$ cat src/rtl/lcd_pkg.sv
// Shared constants for the HD44780 character-LCD writer: FSM encoding,
// the power-up command ROM and timing helpers.
package lcd_pkg;

  localparam logic [2:0] ST_PWRUP = 3'd0;
  localparam logic [2:0] ST_SETUP = 3'd1;
  localparam logic [2:0] ST_EN_HI = 3'd2;
  localparam logic [2:0] ST_HOLD  = 3'd3;
  localparam logic [2:0] ST_WAIT  = 3'd4;
  localparam logic [2:0] ST_IDLE  = 3'd5;

  localparam logic [7:0] LCD_CMD_FUNC_SET_8B2L = 8'h38;
  localparam logic [7:0] LCD_CMD_DISP_ON       = 8'h0C;
  localparam logic [7:0] LCD_CMD_CLEAR         = 8'h01;
  localparam logic [7:0] LCD_CMD_ENTRY_INC     = 8'h06;
  localparam logic [7:0] LCD_CMD_SLOW_LAST     = 8'h03;

  localparam int INIT_LEN = 4;

  function automatic logic [7:0] init_rom(input logic [1:0] idx);
    logic [7:0] cmd;
    case (idx)
      2'd0:    cmd = LCD_CMD_FUNC_SET_8B2L;
      2'd1:    cmd = LCD_CMD_DISP_ON;
      2'd2:    cmd = LCD_CMD_CLEAR;
      default: cmd = LCD_CMD_ENTRY_INC;
    endcase
    return cmd;
  endfunction

  // Clear and return-home instructions need the long busy wait.
  function automatic logic is_slow_cmd(input logic rs, input logic [7:0] data);
    return !rs && (data >= LCD_CMD_CLEAR) && (data <= LCD_CMD_SLOW_LAST);
  endfunction

  function automatic int unsigned max_u(input int unsigned a, input int unsigned b);
    return (a > b) ? a : b;
  endfunction

endpackage

$ cat src/rtl/lcd_delay_counter.sv
// Loadable down-counter timing every phase of the LCD writer; done is high
// while the count sits at zero.
module lcd_delay_counter #(
  parameter int W = 8
) (
  input  logic         clk,
  input  logic         rst_n,
  input  logic         load,
  input  logic [W-1:0] load_value,
  output logic         done
);

  logic [W-1:0] value_q;
  logic [W-1:0] value_d;

  always_comb begin
    value_d = value_q;
    if (load) begin
      value_d = load_value;
    end else if (value_q != '0) begin
      value_d = value_q - 1'b1;
    end
  end

  always_ff @(posedge clk or negedge rst_n) begin
    if (!rst_n) begin
      value_q <= '0;
    end else begin
      value_q <= value_d;
    end
  end

  assign done = (value_q == '0);

endmodule

$ cat src/rtl/lcd_hd44780_writer.sv
// Write-only HD44780 driver: runs the power-up init sequence, then forwards
// handshaked command/data bytes as correctly timed EN strobes.
module lcd_hd44780_writer
  import lcd_pkg::*;
#(
  parameter int unsigned T_PWRUP = 750000,
  parameter int unsigned T_SETUP = 2,
  parameter int unsigned T_EN    = 12,
  parameter int unsigned T_HOLD  = 1,
  parameter int unsigned T_EXEC  = 2000,
  parameter int unsigned T_CLEAR = 82000
) (
  input  logic       CLOCK_50,
  input  logic       RESET_N,
  input  logic       wr_valid,
  input  logic       wr_rs,
  input  logic [7:0] wr_data,
  output logic       wr_ready,
  output logic       init_done,
  output logic [7:0] LCD_DATA,
  output logic       LCD_RW,
  output logic       LCD_RS,
  output logic       LCD_EN,
  output logic       LCD_ON,
  output logic       LCD_BLON
);

  localparam int unsigned T_MAX = max_u(max_u(max_u(T_PWRUP, T_SETUP), max_u(T_EN, T_HOLD)),
                                        max_u(T_EXEC, T_CLEAR));
  localparam int CNT_W = $clog2(T_MAX) + 1;

  // Phases are exact: loading N-1 gives N cycles before done is seen.
  function automatic logic [CNT_W-1:0] ticks(input int unsigned t);
    return CNT_W'(t - 1);
  endfunction

  logic [2:0]       state_q, state_d;
  logic [1:0]       init_idx_q, init_idx_d;
  logic             lcd_en_q, lcd_en_d;
  logic             lcd_rs_q, lcd_rs_d;
  logic [7:0]       lcd_data_q, lcd_data_d;
  logic             lcd_on_q, lcd_on_d;
  logic             lcd_blon_q, lcd_blon_d;
  logic             wr_ready_q, wr_ready_d;
  logic             init_done_q, init_done_d;
  logic             cnt_load;
  logic [CNT_W-1:0] cnt_value;
  logic             cnt_done;

  lcd_delay_counter #(
    .W(CNT_W)
  ) u_delay (
    .clk        (CLOCK_50),
    .rst_n      (RESET_N),
    .load       (cnt_load),
    .load_value (cnt_value),
    .done       (cnt_done)
  );

  always_comb begin
    state_d     = state_q;
    init_idx_d  = init_idx_q;
    lcd_en_d    = lcd_en_q;
    lcd_rs_d    = lcd_rs_q;
    lcd_data_d  = lcd_data_q;
    lcd_on_d    = lcd_on_q;
    lcd_blon_d  = lcd_blon_q;
    wr_ready_d  = wr_ready_q;
    init_done_d = init_done_q;
    cnt_load    = 1'b0;
    cnt_value   = '0;

    case (state_q)
      ST_PWRUP: begin
        // The first cycle out of reset powers the panel and starts the settle delay.
        if (!lcd_on_q) begin
          lcd_on_d   = 1'b1;
          lcd_blon_d = 1'b1;
          cnt_load   = 1'b1;
          cnt_value  = ticks(T_PWRUP);
        end else if (cnt_done) begin
          state_d    = ST_SETUP;
          lcd_rs_d   = 1'b0;
          lcd_data_d = init_rom(init_idx_q);
          cnt_load   = 1'b1;
          cnt_value  = ticks(T_SETUP);
        end
      end

      ST_SETUP: begin
        if (cnt_done) begin
          state_d   = ST_EN_HI;
          lcd_en_d  = 1'b1;
          cnt_load  = 1'b1;
          cnt_value = ticks(T_EN);
        end
      end

      ST_EN_HI: begin
        if (cnt_done) begin
          state_d   = ST_HOLD;
          lcd_en_d  = 1'b0;
          cnt_load  = 1'b1;
          cnt_value = ticks(T_HOLD);
        end
      end

      ST_HOLD: begin
        if (cnt_done) begin
          state_d   = ST_WAIT;
          cnt_load  = 1'b1;
          cnt_value = is_slow_cmd(lcd_rs_q, lcd_data_q) ? ticks(T_CLEAR) : ticks(T_EXEC);
        end
      end

      ST_WAIT: begin
        if (cnt_done) begin
          if (init_done_q || (init_idx_q == 2'(INIT_LEN - 1))) begin
            state_d     = ST_IDLE;
            wr_ready_d  = 1'b1;
            init_done_d = 1'b1;
          end else begin
            state_d    = ST_SETUP;
            init_idx_d = init_idx_q + 2'd1;
            lcd_rs_d   = 1'b0;
            lcd_data_d = init_rom(init_idx_q + 2'd1);
            cnt_load   = 1'b1;
            cnt_value  = ticks(T_SETUP);
          end
        end
      end

      ST_IDLE: begin
        if (wr_valid && wr_ready_q) begin
          state_d    = ST_SETUP;
          wr_ready_d = 1'b0;
          lcd_rs_d   = wr_rs;
          lcd_data_d = wr_data;
          cnt_load   = 1'b1;
          cnt_value  = ticks(T_SETUP);
        end
      end

      default: begin
        state_d    = ST_PWRUP;
        wr_ready_d = 1'b0;
        lcd_en_d   = 1'b0;
      end
    endcase
  end

  always_ff @(posedge CLOCK_50 or negedge RESET_N) begin
    if (!RESET_N) begin
      state_q     <= ST_PWRUP;
      init_idx_q  <= 2'd0;
      lcd_en_q    <= 1'b0;
      lcd_rs_q    <= 1'b0;
      lcd_data_q  <= 8'h00;
      lcd_on_q    <= 1'b0;
      lcd_blon_q  <= 1'b0;
      wr_ready_q  <= 1'b0;
      init_done_q <= 1'b0;
    end else begin
      state_q     <= state_d;
      init_idx_q  <= init_idx_d;
      lcd_en_q    <= lcd_en_d;
      lcd_rs_q    <= lcd_rs_d;
      lcd_data_q  <= lcd_data_d;
      lcd_on_q    <= lcd_on_d;
      lcd_blon_q  <= lcd_blon_d;
      wr_ready_q  <= wr_ready_d;
      init_done_q <= init_done_d;
    end
  end

  assign wr_ready  = wr_ready_q;
  assign init_done = init_done_q;
  assign LCD_DATA  = lcd_data_q;
  assign LCD_RW    = 1'b0;
  assign LCD_RS    = lcd_rs_q;
  assign LCD_EN    = lcd_en_q;
  assign LCD_ON    = lcd_on_q;
  assign LCD_BLON  = lcd_blon_q;

endmodule
$ cat config.mk
export PLATFORM = asap7
export DESIGN_NAME = lcd_hd44780_writer
export DESIGN_NICKNAME = d
export VERILOG_FILES = /design/src/rtl/lcd_pkg.sv /design/src/rtl/lcd_delay_counter.sv /design/src/rtl/lcd_hd44780_writer.sv
export SDC_FILE = /design/constraint.sdc
export NUM_CORES = 1
export LEC_CHECK = 0
export BUFFER_PORTS_ARGS = -buffer_cell BUFx3_ASAP7_75t_R
export CAP_MARGIN = 20
export CORE_UTILIZATION = 54
export CORNER = TC
export CTS_BUF_LIST = BUFx16f_ASAP7_75t_R
export DETAILED_ROUTE_END_ITERATION = 6
export HOLD_SLACK_MARGIN = 6.0
export PLACE_DENSITY = 0.78
export RECOVER_POWER = 50
export SLEW_MARGIN = 15
export SYNTH_ARGS = -nofsm -noshare
export SYNTH_HDL_FRONTEND = slang
export SYNTH_SLANG_ARGS = --single-unit
$ cat constraint.sdc
# times in ps, capacitances in fF
create_clock -name CLOCK_50 -period 262 [get_ports CLOCK_50]
set_input_delay 52.4 -clock CLOCK_50 [delete_from_list [all_inputs] [get_ports CLOCK_50]]
set_output_delay 52.4 -clock CLOCK_50 [all_outputs]
set_load 5 [all_outputs]
; Word level (Yosys, flattened, before mapping)
; Index checks and enable logic that the tools add are counted.
[classes]
n_addsub = 2
magnitude_cmp = 2
eq_ne = 19
n_mux = 46
bitwise = 4
n_reduce_logical = 22
[ops]
columns = cell, n
row1 = 20-bit one-hot mux with 5 select lines, 1
row2 = 21-bit two-way mux, 2
row3 = 8-bit two-way mux, 5
row4 = 6-bit one-hot mux with 3 select lines, 2
row5 = 17-bit two-way mux, 2
row6 = 3-bit two-way mux, 8
row7 = 8-bit one-hot mux with 3 select lines, 1
row8 = 21-bit logical NOT, 1
row9 = 21-bit nonzero test, 1
row10 = 21-bit by 1-bit subtractor with 21-bit output (second input constant), 1
row11 = 20-bit two-way mux, 1
row12 = 1-bit two-way mux, 18
row13 = 2-bit inequality test (second input constant), 9
row14 = 3-bit one-hot mux with 6 select lines, 1
row15 = 1-bit one-hot mux with 3 select lines, 3
row16 = 3-bit AND reduction, 3
row17 = 8-bit by 1-bit >= comparator with 1-bit output (second input constant), 1
row18 = 8-bit by 2-bit <= comparator with 1-bit output (second input constant), 1
row19 = 4-bit OR reduction, 2
row20 = 7-bit AND reduction, 1
row21 = 2-bit == test (second input constant), 3
row22 = 3-bit by 2-bit == test with 1-bit output (second input constant), 2
row23 = 3-bit == test (second input constant), 2
row24 = 6-bit AND reduction, 1
row25 = 16 further kinds, 23
[totals]
register_bits = 40
inputBits = 12
out_inout_bits = 15
word_cells = 105

; Logic depth before layout (Yosys ltp)
; Gate-level depths: netlist of run 1.
[logic_depth]
ltp_word = 7
mapped_depth = 7

; By module
; Synthesis of run 1 repeated with hierarchy kept, for this count alone.
[hier_totals]
cells_unflattened = 266
area_unflattened_um2 = 39.381
[by_module_without_submodules]
columns = mod, instances, cells_each, area_per_inst_um2, seq_area_each_um2
row1 = lcd_delay_counter, 1, 126, 20.864, 7.961
row2 = lcd_hd44780_writer, 1, 140, 18.517, 7.203

; Worst setup path before layout of run 1
; OpenSTA, ideal clock, no wires.
[synth_path]
path_kind = reg2reg
from = register u_delay.value_q[4]
to = register init_idx_q[0]
setup_ps = 24.0
t_arrival_ps = 268.1
required_time_ps = 238.0
slack_ps = -30.1
stages_incl_launch_ff = 7
path_cell_list = DFFASRHQNx1 -> AND4x2 -> AND3x4 -> AND2x4 -> BUFx6f -> AND4x1 -> XNOR2x1
[synth_between]
elab_chain_cells = 2
[synth_lines]
columns = element, line_no
row1 = from (decl), lcd_delay_counter.sv:13  ; logic [W-1:0] value_q;
row2 = from (signal assigned), lcd_delay_counter.sv:29  ; value_q <= value_d;
row3 = 21-bit logical NOT, lcd_delay_counter.sv:33  ; assign done = (value_q == '0);
row4 = 3-bit AND reduction (no line), n/a
row5 = to (signal assigned), lcd_hd44780_writer.sv:165  ; init_idx_q <= init_idx_d;
row6 = to (decl), lcd_hd44780_writer.sv:38  ; logic [1:0] init_idx_q, init_idx_d;
; Every way passes these cells.
; A chain may end at the register's enable or synchronous reset.

; Worst setup path after layout of run 1
[layout_path]
from = register state_q[1]
to = register u_delay.value_q[2]
[layout_between]
elab_chain_cells = 4
elab_cells_between_ends = 11
cone_classes = 5 x eq/ne / 3 x mux / 3 x reduce/logical
[layout_lines]
columns = element, line_no
row1 = from (decl), lcd_hd44780_writer.sv:37  ; logic [2:0] state_q, state_d;
row2 = from (signal assigned), lcd_hd44780_writer.sv:164  ; state_q <= state_d;
row3 = 3-bit by 2-bit == test with 1-bit output or 3-bit by 1-bit == test with 1-bit output (tied branches), lcd_hd44780_writer.sv:73  ; case (state_q)
row4 = 3-bit OR reduction (no line), n/a
row5 = 1-bit one-hot mux with 4 select lines, lcd_hd44780_writer.sv:73
row6 = 21-bit two-way mux or 2-bit nonzero test (tied branches), n/a
; Several ways; a longest one is shown, not always the timed one.

==> results of run 1 <==
-- layout by cell type (no fill, tap or decap), types with 2 or more instances in the layout --
cell type	instances
BUFx3	91
NAND2x1	10
AO31x2	2
OR2x2	4
AO221x1	3
XNOR2x2	10
AND3x1	26
AND2x2	15
AND3x4	3
OA211x2	10
OR5x1	2
AND4x2	7
NAND3x1	3
OA21x2	23
AOI21x1	9
AND5x1	2
OAI22x1	2
DFFASRHQNx1	40
NOR2x1	3
OR3x1	5
INVx1	26
NAND2x2	2
BUFx16f	5
BUFx6f	8
OAI21x1	3
AO21x1	23
TIEHIx1	40
INVx2	2
AND2x4	3
AND4x1	11
AO32x1	3
-- final cells by class --
class | instances | area [um^2] | area share [%]
Multi-Input combinational cell | 189 | 20.6 | 40.0
Tap cell | 60 | 1.75 | 3.39
Clock inverter | 3 | 0.175 | 0.339
Clock buffer | 5 | 1.60 | 3.11
Sequential cell | 40 | 15.2 | 29.4
Timing Repair Buffer | 101 | 9.32 | 18.1
Inverter | 26 | 1.15 | 2.23
Tie cell | 41 | 1.79 | 3.48
-- worst max-delay path by stage --
stage / start / to / depth (start not counted)
2_1_floorplan: u_delay.value_q[4] / init_idx_q[0] / 6
4_1_cts: state_q[1] / u_delay.value_q[6] / 7
3_5_place_dp: state_q[1] / u_delay.value_q[2] / 5
5_1_grt: state_q[1] / LCD_DATA[5] / 6
6_report: state_q[1] / u_delay.value_q[2] / 6
3_3_place_gp: state_q[2] / u_delay.value_q[6] / 8
-- stage by stage --
step / util, % / hold WS (ps) / TNS (ps) / worst slack, ps / cells
6_report: 76.5 / 41.6 / -148 / -9.24 / 465
5_1_grt: 76.5 / 45.7 / -311 / -15.4 / 465
4_1_cts: 75.6 / 29.0 / -116 / -8.01 / 459
3_5_place_dp: 71.7 / 63.2 / -108 / -11.2 / 443
3_3_place_gp: 71.7 / 63.3 / -39.2 / -5.82 / 443
2_1_floorplan: - / 31.2 / -236 / -25.9 / 310
-- cells by family (layout without fill, tap and decap cells) --
group / count (synthesis) / in the layout
XOR/XNOR: 11 / 11
AO/OA/AOI/OAI: 81 / 81
AND/OR/NAND/NOR: 97 / 97
flip-flops: 40 / 40
buffers and inverters: 40 / 135
other: 2 / 41
-- power groups by stage --
stage | clock network (W) | registers, W | logic (W)
CTS | 0.000208 | 0.000117 | 0.0000127
detailed placement | 0 | 0.000119 | 0.0000127
global route | 0.000214 | 0.000117 | 0.0000138
finish | 0.000208 | 0.000117 | 0.0000127
floorplan | 0 | 0.000119 | 0.00000550
global placement | 0 | 0.000119 | 0.0000126
-- flip-flops by register name (all words and copies together) (netlist names) --
register and flops:
LCD_DATA 8, LCD_ON 1, state_q 3, wr_ready 1, init_idx_q 2, init_done 1
u_delay.value_q 21, LCD_BLON 1, LCD_EN 1, LCD_RS 1
-- synth_stat cells (7+ instances only) --
| master | number | area share (%) |
|---|---|---|
| DFFASRHQNx1 | 40 | 40 |
| AND3x1 | 26 | 6.0 |
| INVx1 | 26 | 3.0 |
| AO21x1 | 23 | 5.3 |
| OA21x2 | 23 | 6.2 |
| AND2x2 | 17 | 3.9 |
| AND4x1 | 11 | 3.0 |
| NAND2x1 | 11 | 2.5 |
| OA211x2 | 10 | 3.1 |
| XNOR2x2 | 10 | 4.2 |
| AOI21x1 | 9 | 2.8 |
| AND4x2 | 7 | 2.2 |
-- critical path, cell delays in order (launching register included) --
cell         delay [ps]
DFFASRHQNx1          77
INVx2                17
OR5x1                58
AND3x1               26
NAND2x1              21
BUFx6f               24
OA31x2               28
-- routing by layer --
metal / up-vias / wire, um / share of wire, %
M5: 0 / 20 / 2.5
M2: 1745 / 300 / 38
M1: 1189 / - / -
M7: - / 0 / 0
M3: 200 / 389 / 49
M6: 0 / 0 / 0
M4: 21 / 82 / 10
-- timing repair --
action | in CTS | in global routing
pin swaps | 16 | 10
setup endpoints to repair | 29 | 34
setup buffers | 7 | 7
resized for setup | 4 | 1
gates cloned | 1 | 0
==> metrics, run 1 <==
FFs w/ async S/R, synth=100%; max-slew headroom at the worst pin=about 45%; final setup skew=between 3 and 4 ps; Clock H-tree levels=2; via count of the first global-routing pass=2,804; number of input and output port buffers inserted=25; Bufs on Longest Clock Path=2; crit path capture type=flop; Warnings, synthesis=1; Final nets=between 400 and 500; All-Layer GR Usage=9.07%; fraction of the yosys area taken by sequential cells=~40%; leak pwr=around 60 nW; Vert. Die Dim=about 10 um; critical register-to-register path endpoint=u_delay.value_q[2]; minimum period implied by the final worst setup slack=about 270 ps; slew of the pin with the lowest slew margin=175 ps; worst reg2reg path depth=6; busiest grt layer=M2; final-report max-slew violation count=0; total DRC errors in the routed layout=0; maximum clock frequency=between 3000 and 4000 MHz; post-route cell area=between 50 and 60 um^2; clock transition time at the flip-flop clock pins of the worst setup and hold paths=around 11 ps; WP data required=approximately 280 ps; violations in the final reports=negative setup slack; Worst Setup Slack, final=-9.24 ps; total of endpoints with negative setup slack in the final report=24; Remaining Overflow, GRT=0; Synth Cell Area=38.0 um^2; vias per inst=~6.8; overall routed net length=~790 um; P&R area growth vs syn=35.8%; worst setup slack for register-to-register paths=-9 ps; peak supply drop=approximately 4000 uV; fraction of power spent switching nets=~24%; Initial DRC Count=76; post-detailed-placement cell area=48.3 um^2; total vias in the final route=between 3,000 and 4,000; DRT antenna net count=0; core box area=67.4 um^2; CP Class=flop to flop; type of the worst min-delay path=input port to async pin; clock latency of the later-clocked register in the worst-skew pair=a little over 40 ps; number of antenna repair diodes=0; number of buffers created by CTS=5; clock tree from TritonCTS=done; area share of xor/xnor cells in the synthesized design=around 4.7%; top-level I/O count=27; fraction of final layout cells sized beyond drive strength 1=between 40% and 50%; M4 global-route usage=under 10%; Clk Tree Root Cell=BUFx16f; main flop type after synthesis=DFFASRHQNx1; worst reg2reg startpoint=state_q[1]; ratio of final minimum period to clock period=104%; M2 Track Usage GR=between 20 and 25%; count of state elements after synthesis=40; Seq pwr share=between 30% and 40%; internal power=0.000255 W; die outline width=between 10 and 15 um; Wirelength per Cell=approximately 1.7 um; first-pass GRT wire length=1280 um; result of the run=finished, violations left; area fraction in compound gates after synthesis=a little under a quarter; CTS hold repair buffers=0; final hold violations=0; half-perimeter wire length after detailed placement=approximately 600 um; number of max-cap violations=0; GR M3 Demand/Resource=17.8%; logic gate share of total power=under 10%; main combinational cell family by area after synthesis=simple AND/OR/NAND/NOR gates; starting density of the core=between 50% and 60%; Adder-Cell Fraction of Synth Area=0%; pin count of the biggest net entering global routing=between 40 and 50; clock sink count=40; crit path DAT=between 200 and 300 ps; post-layout total power=0.000338 W; area of the die=roughly 110 um^2; total of fill cells in the finished design=between 300 and 400; pwr/cell area=6550 nW/um^2; simple logic cell fraction of the synthesized area=25.1%; power spent charging and discharging nets=about 0.000083 W; Distinct cells, synth=38; proportion of power drawn by the clock network=between 60% and 70%; unrepaired setup endpoints after global routing=yes; top fanout value on the critical path=7; element type at the critical path start=flop; final weighted congestion in routability-driven placement=roughly 0.55; floorplan row count=30; Syn Inst Count=271; DR pass1 iterations=3; Post-Syn Area per Cell=approximately 0.14 um^2
Power figures use the tool's default switching activity.
==> run 2, diff against run 1 <==
--- a/config.mk
+++ b/config.mk
@@ -7,12 +7,12 @@
 export LEC_CHECK = 0
 export BUFFER_PORTS_ARGS = -buffer_cell BUFx3_ASAP7_75t_R
 export CAP_MARGIN = 20
-export CORE_UTILIZATION = 54
+export CORE_UTILIZATION = 55
 export CORNER = TC
 export CTS_BUF_LIST = BUFx16f_ASAP7_75t_R
 export DETAILED_ROUTE_END_ITERATION = 6
 export HOLD_SLACK_MARGIN = 6.0
-export PLACE_DENSITY = 0.78
+export PLACE_DENSITY = 0.76
 export RECOVER_POWER = 50
 export SLEW_MARGIN = 15
 export SYNTH_ARGS = -nofsm -noshare
==> constraint.sdc (replaced) <==
# times in ps, capacitances in fF
create_clock -name CLOCK_50 -period 265 [get_ports CLOCK_50]
set_input_delay 53 -clock CLOCK_50 [delete_from_list [all_inputs] [get_ports CLOCK_50]]
set_output_delay 53 -clock CLOCK_50 [all_outputs]
set_load 5 [all_outputs]
==> run 2 against run 1 <==
  * The run still ends with negative setup slack unresolved
  * Power is 2.2% lower
  * Cell area fell by 0.25%
  * Clock skew decreased by 0.31 ps
  * Fmax up 0.39%
  * Setup slack better by 4.0 ps
  * Critical path type unchanged
  * Critical endpoint is now u_delay.value_q[6]
  * Highest routed layer unchanged
==> metrics, run 2 (synthesis gave the netlist of run 1 again) <==
result of the run=finished, violations left (unchanged); clock latency of the later-clocked register in the worst-skew pair=40 ps (was 41 ps); Final nets=411 (was 416); CP Class=flop to flop (unchanged); pin count of the biggest net entering global routing=41 (unchanged); final-report max-slew violation count=0 (unchanged); type of the worst min-delay path=input port to async pin (unchanged); pwr/cell area=6420 nW/um^2 (was 6550 nW/um^2); max-slew headroom at the worst pin=46.0% (was 45.2%); Initial DRC Count=79 (was 76); post-placement worst setup slack=-9.46 ps (was -11.2 ps); P&R area growth vs syn=35.4% (was 35.8%); final weighted congestion in routability-driven placement=0.539 (was 0.547); starting density of the core=56.7% (was 56.4%); most frequent cells in the layout=84 x BUFx3, 40 x DFFASRHQNx1, 40 x TIEHIx1, 28 x INVx1, 26 x AND3x1 (was 91 x BUFx3, 40 x DFFASRHQNx1, 40 x TIEHIx1, 26 x INVx1, 26 x AND3x1); power spent charging and discharging nets=0.0000787 W (was 0.0000826 W); Remaining Overflow, GRT=0 (unchanged); number of antenna repair diodes=0 (unchanged); top metal layer carrying routed signals=M5 (unchanged); leak pwr=59.2 nW (was 60.0 nW); Largest register FFs=21 (unchanged); critical-path cell list=AND2x2, AOI21x1, BUFx3, AND3x1, NAND2x1, BUFx6f, OA211x2 (was INVx2, OR5x1, AND3x1, NAND2x1, BUFx6f, OA31x2); All-Layer GR Usage=9.41% (was 9.07%); total vias in the final route=3,121 (was 3,155); number of non-filler instances in the completed layout=460 (was 465); via count of the first global-routing pass=2,828 (was 2,804); Worst Setup Slack, final=-5.20 ps (was -9.24 ps); fraction of final layout cells sized beyond drive strength 1=46.3% (was 46.9%); commonest non-fill, non-tap cell in the layout=BUFx3 (unchanged); total of endpoints with negative setup slack in the final report=6 (was 24); proportion of power drawn by the clock network=61.1% (was 61.6%); Vert. Die Dim=10.3 um (was 10.4 um); Clk Tree Root Cell=BUFx16f (unchanged); WP data required=298 ps (was 284 ps); cell count after placement=438 (was 443); top-level I/O count=27 (unchanged); die outline width=10.3 um (was 10.4 um); unrepaired setup endpoints after global routing=yes (unchanged); DR pass1 iterations=4 (was 3); crit path capture type=flop (unchanged); maximum clock frequency=3700 MHz (was 3690 MHz); total routed wire length on the M2 layer=301 um (was 300 um); Seq pwr share=35.0% (was 34.6%); element type at the critical path start=flop (unchanged); logic gate share of total power=3.8% (about the same); ratio of final minimum period to clock period=102% (was 104%); minimum period implied by the final worst setup slack=270 ps (was 271 ps); internal power=0.000252 W (was 0.000255 W); half-perimeter wire length after detailed placement=599 um (was 593 um); DRT antenna net count=0 (unchanged); Critical-path top delay cell=DFFASRHQNx1 (unchanged); Detail Route M4 WL=83 um (was 82 um); clock transition time at the flip-flop clock pins of the worst setup and hold paths=11 ps (about the same); routed wl M3=430 um (was 389 um); final design utilization=76.8% (was 76.5%); crit path DAT=303 ps (was 293 ps); Wirelength per Cell=1.81 um (was 1.71 um); largest incremental delay on the critical path=74 ps (was 77 ps); number of buffers created by CTS=5 (unchanged); violations in the final reports=negative setup slack (unchanged); slew of the pin with the lowest slew margin=173 ps (was 175 ps); most flop-heavy register=u_delay.value_q (unchanged); clock tree from TritonCTS=done (unchanged); vias per inst=6.78 (about the same); fraction of power spent switching nets=23.8% (was 24.4%); top fanout value on the critical path=13 (was 7); core box area=66.9 um^2 (was 67.4 um^2); floorplan row count=30 (unchanged); final setup skew=2.70 ps (was 3.01 ps); final hold violations=0 (unchanged); area of the die=106 um^2 (was 108 um^2); overall routed net length=834 um (was 793 um); Bufs on Longest Clock Path=2 (unchanged); number of max-cap violations=0 (unchanged); Clock H-tree levels=2 (unchanged); peak supply drop=4140 uV (was 4010 uV); total DRC errors in the routed layout=0 (unchanged); first-pass GRT wire length=1320 um (was 1280 um); number of input and output port buffers inserted=25 (unchanged); clock sink count=40 (unchanged)
==> run 2: cell count changes in the layout (fill, tap and decap cells not counted), sizes merged <==
cell	previous run	this run
NAND2	12	13
BUF	106	100
==> run 2: metal layers <==
| metal | GRT usage (%) | vias up |
|---|---|---|
| M4 | 2.25 | 19 |
| M7 | 0 | - |
| M1 | - | 1179 |
| M6 | 0 | 0 |
| M2 | 21.8 | 1719 |
| M5 | 1.99 | 0 |
| M3 | 19.6 | 204 |
==> run 2: final timing paths <==
check / end / start / cells after the start / slack (ps)
max: u_delay.value_q[6] / state_q[1] / 7 / -5
min in group CLOCK_50: LCD_DATA[6] / wr_data[6] / 3 / 48
min reg2reg: LCD_DATA[2] / LCD_DATA[2] / 1 / 64
max in group asynchronous: LCD_RS / RESET_N / 1 / 184
min: u_delay.value_q[18] / RESET_N / 1 / 45
max reg2reg: u_delay.value_q[6] / state_q[1] / 7 / -5
==> run 2: cell type report <==
type	count	area [um^2]
multi-input cells	190	21.0
fillers	349	15.5
flip-flops and latches	40	15.2
repair buffers	95	8.85
tie cells	41	1.79
well taps	60	1.75
clock buffers	5	1.60
inverters	26	1.14
clock inverters	3	0.146
==> run 2: power groups by stage <==
| stage | Clock, W | Sequential, W | Combinational (W) |
|---|---|---|---|
| finish | 0.000202 | 0.000116 | 0.0000126 |
| detailed placement | 0 | 0.000118 | 0.0000125 |
| global route | 0.000208 | 0.000116 | 0.0000135 |
| global placement | 0 | 0.000118 | 0.0000125 |
| floorplan | 0 | 0.000118 | 0.00000544 |
| CTS | 0.000203 | 0.000116 | 0.0000126 |
==> run 2: what timing repair did <==
action / CTS / global route
setup buffers: 6 / 7
gates cloned: 0 / 2
endpoints found under the setup margin: 21 / 30
pin swaps: 4 / 32
hold buffers: 0 / 0
gates resized for setup: 5 / 9
==> run 2: critical path: cells and delay by family, from the launching register on <==
| family | cells | cell delay, ps |
|---|---|---|
| simple gates | 3 | 83 |
| flops | 1 | 74 |
| compound gates | 2 | 56 |
| buf+inv | 2 | 47 |
==> run 2: metrics by stage <==
step	hold slack [ps]	area [um^2]	TNS [ps]	total power, W
2_1_floorplan	31.8	39.9	-179	0.000123
3_3_place_gp	62.2	47.7	-53.8	0.000130
3_5_place_dp	64.1	47.7	-56.8	0.000130
4_1_cts	31.2	50.2	-2.98	0.000331
5_1_grt	47.2	51.4	-63.3	0.000337
6_report	44.9	51.4	-15.8	0.000330
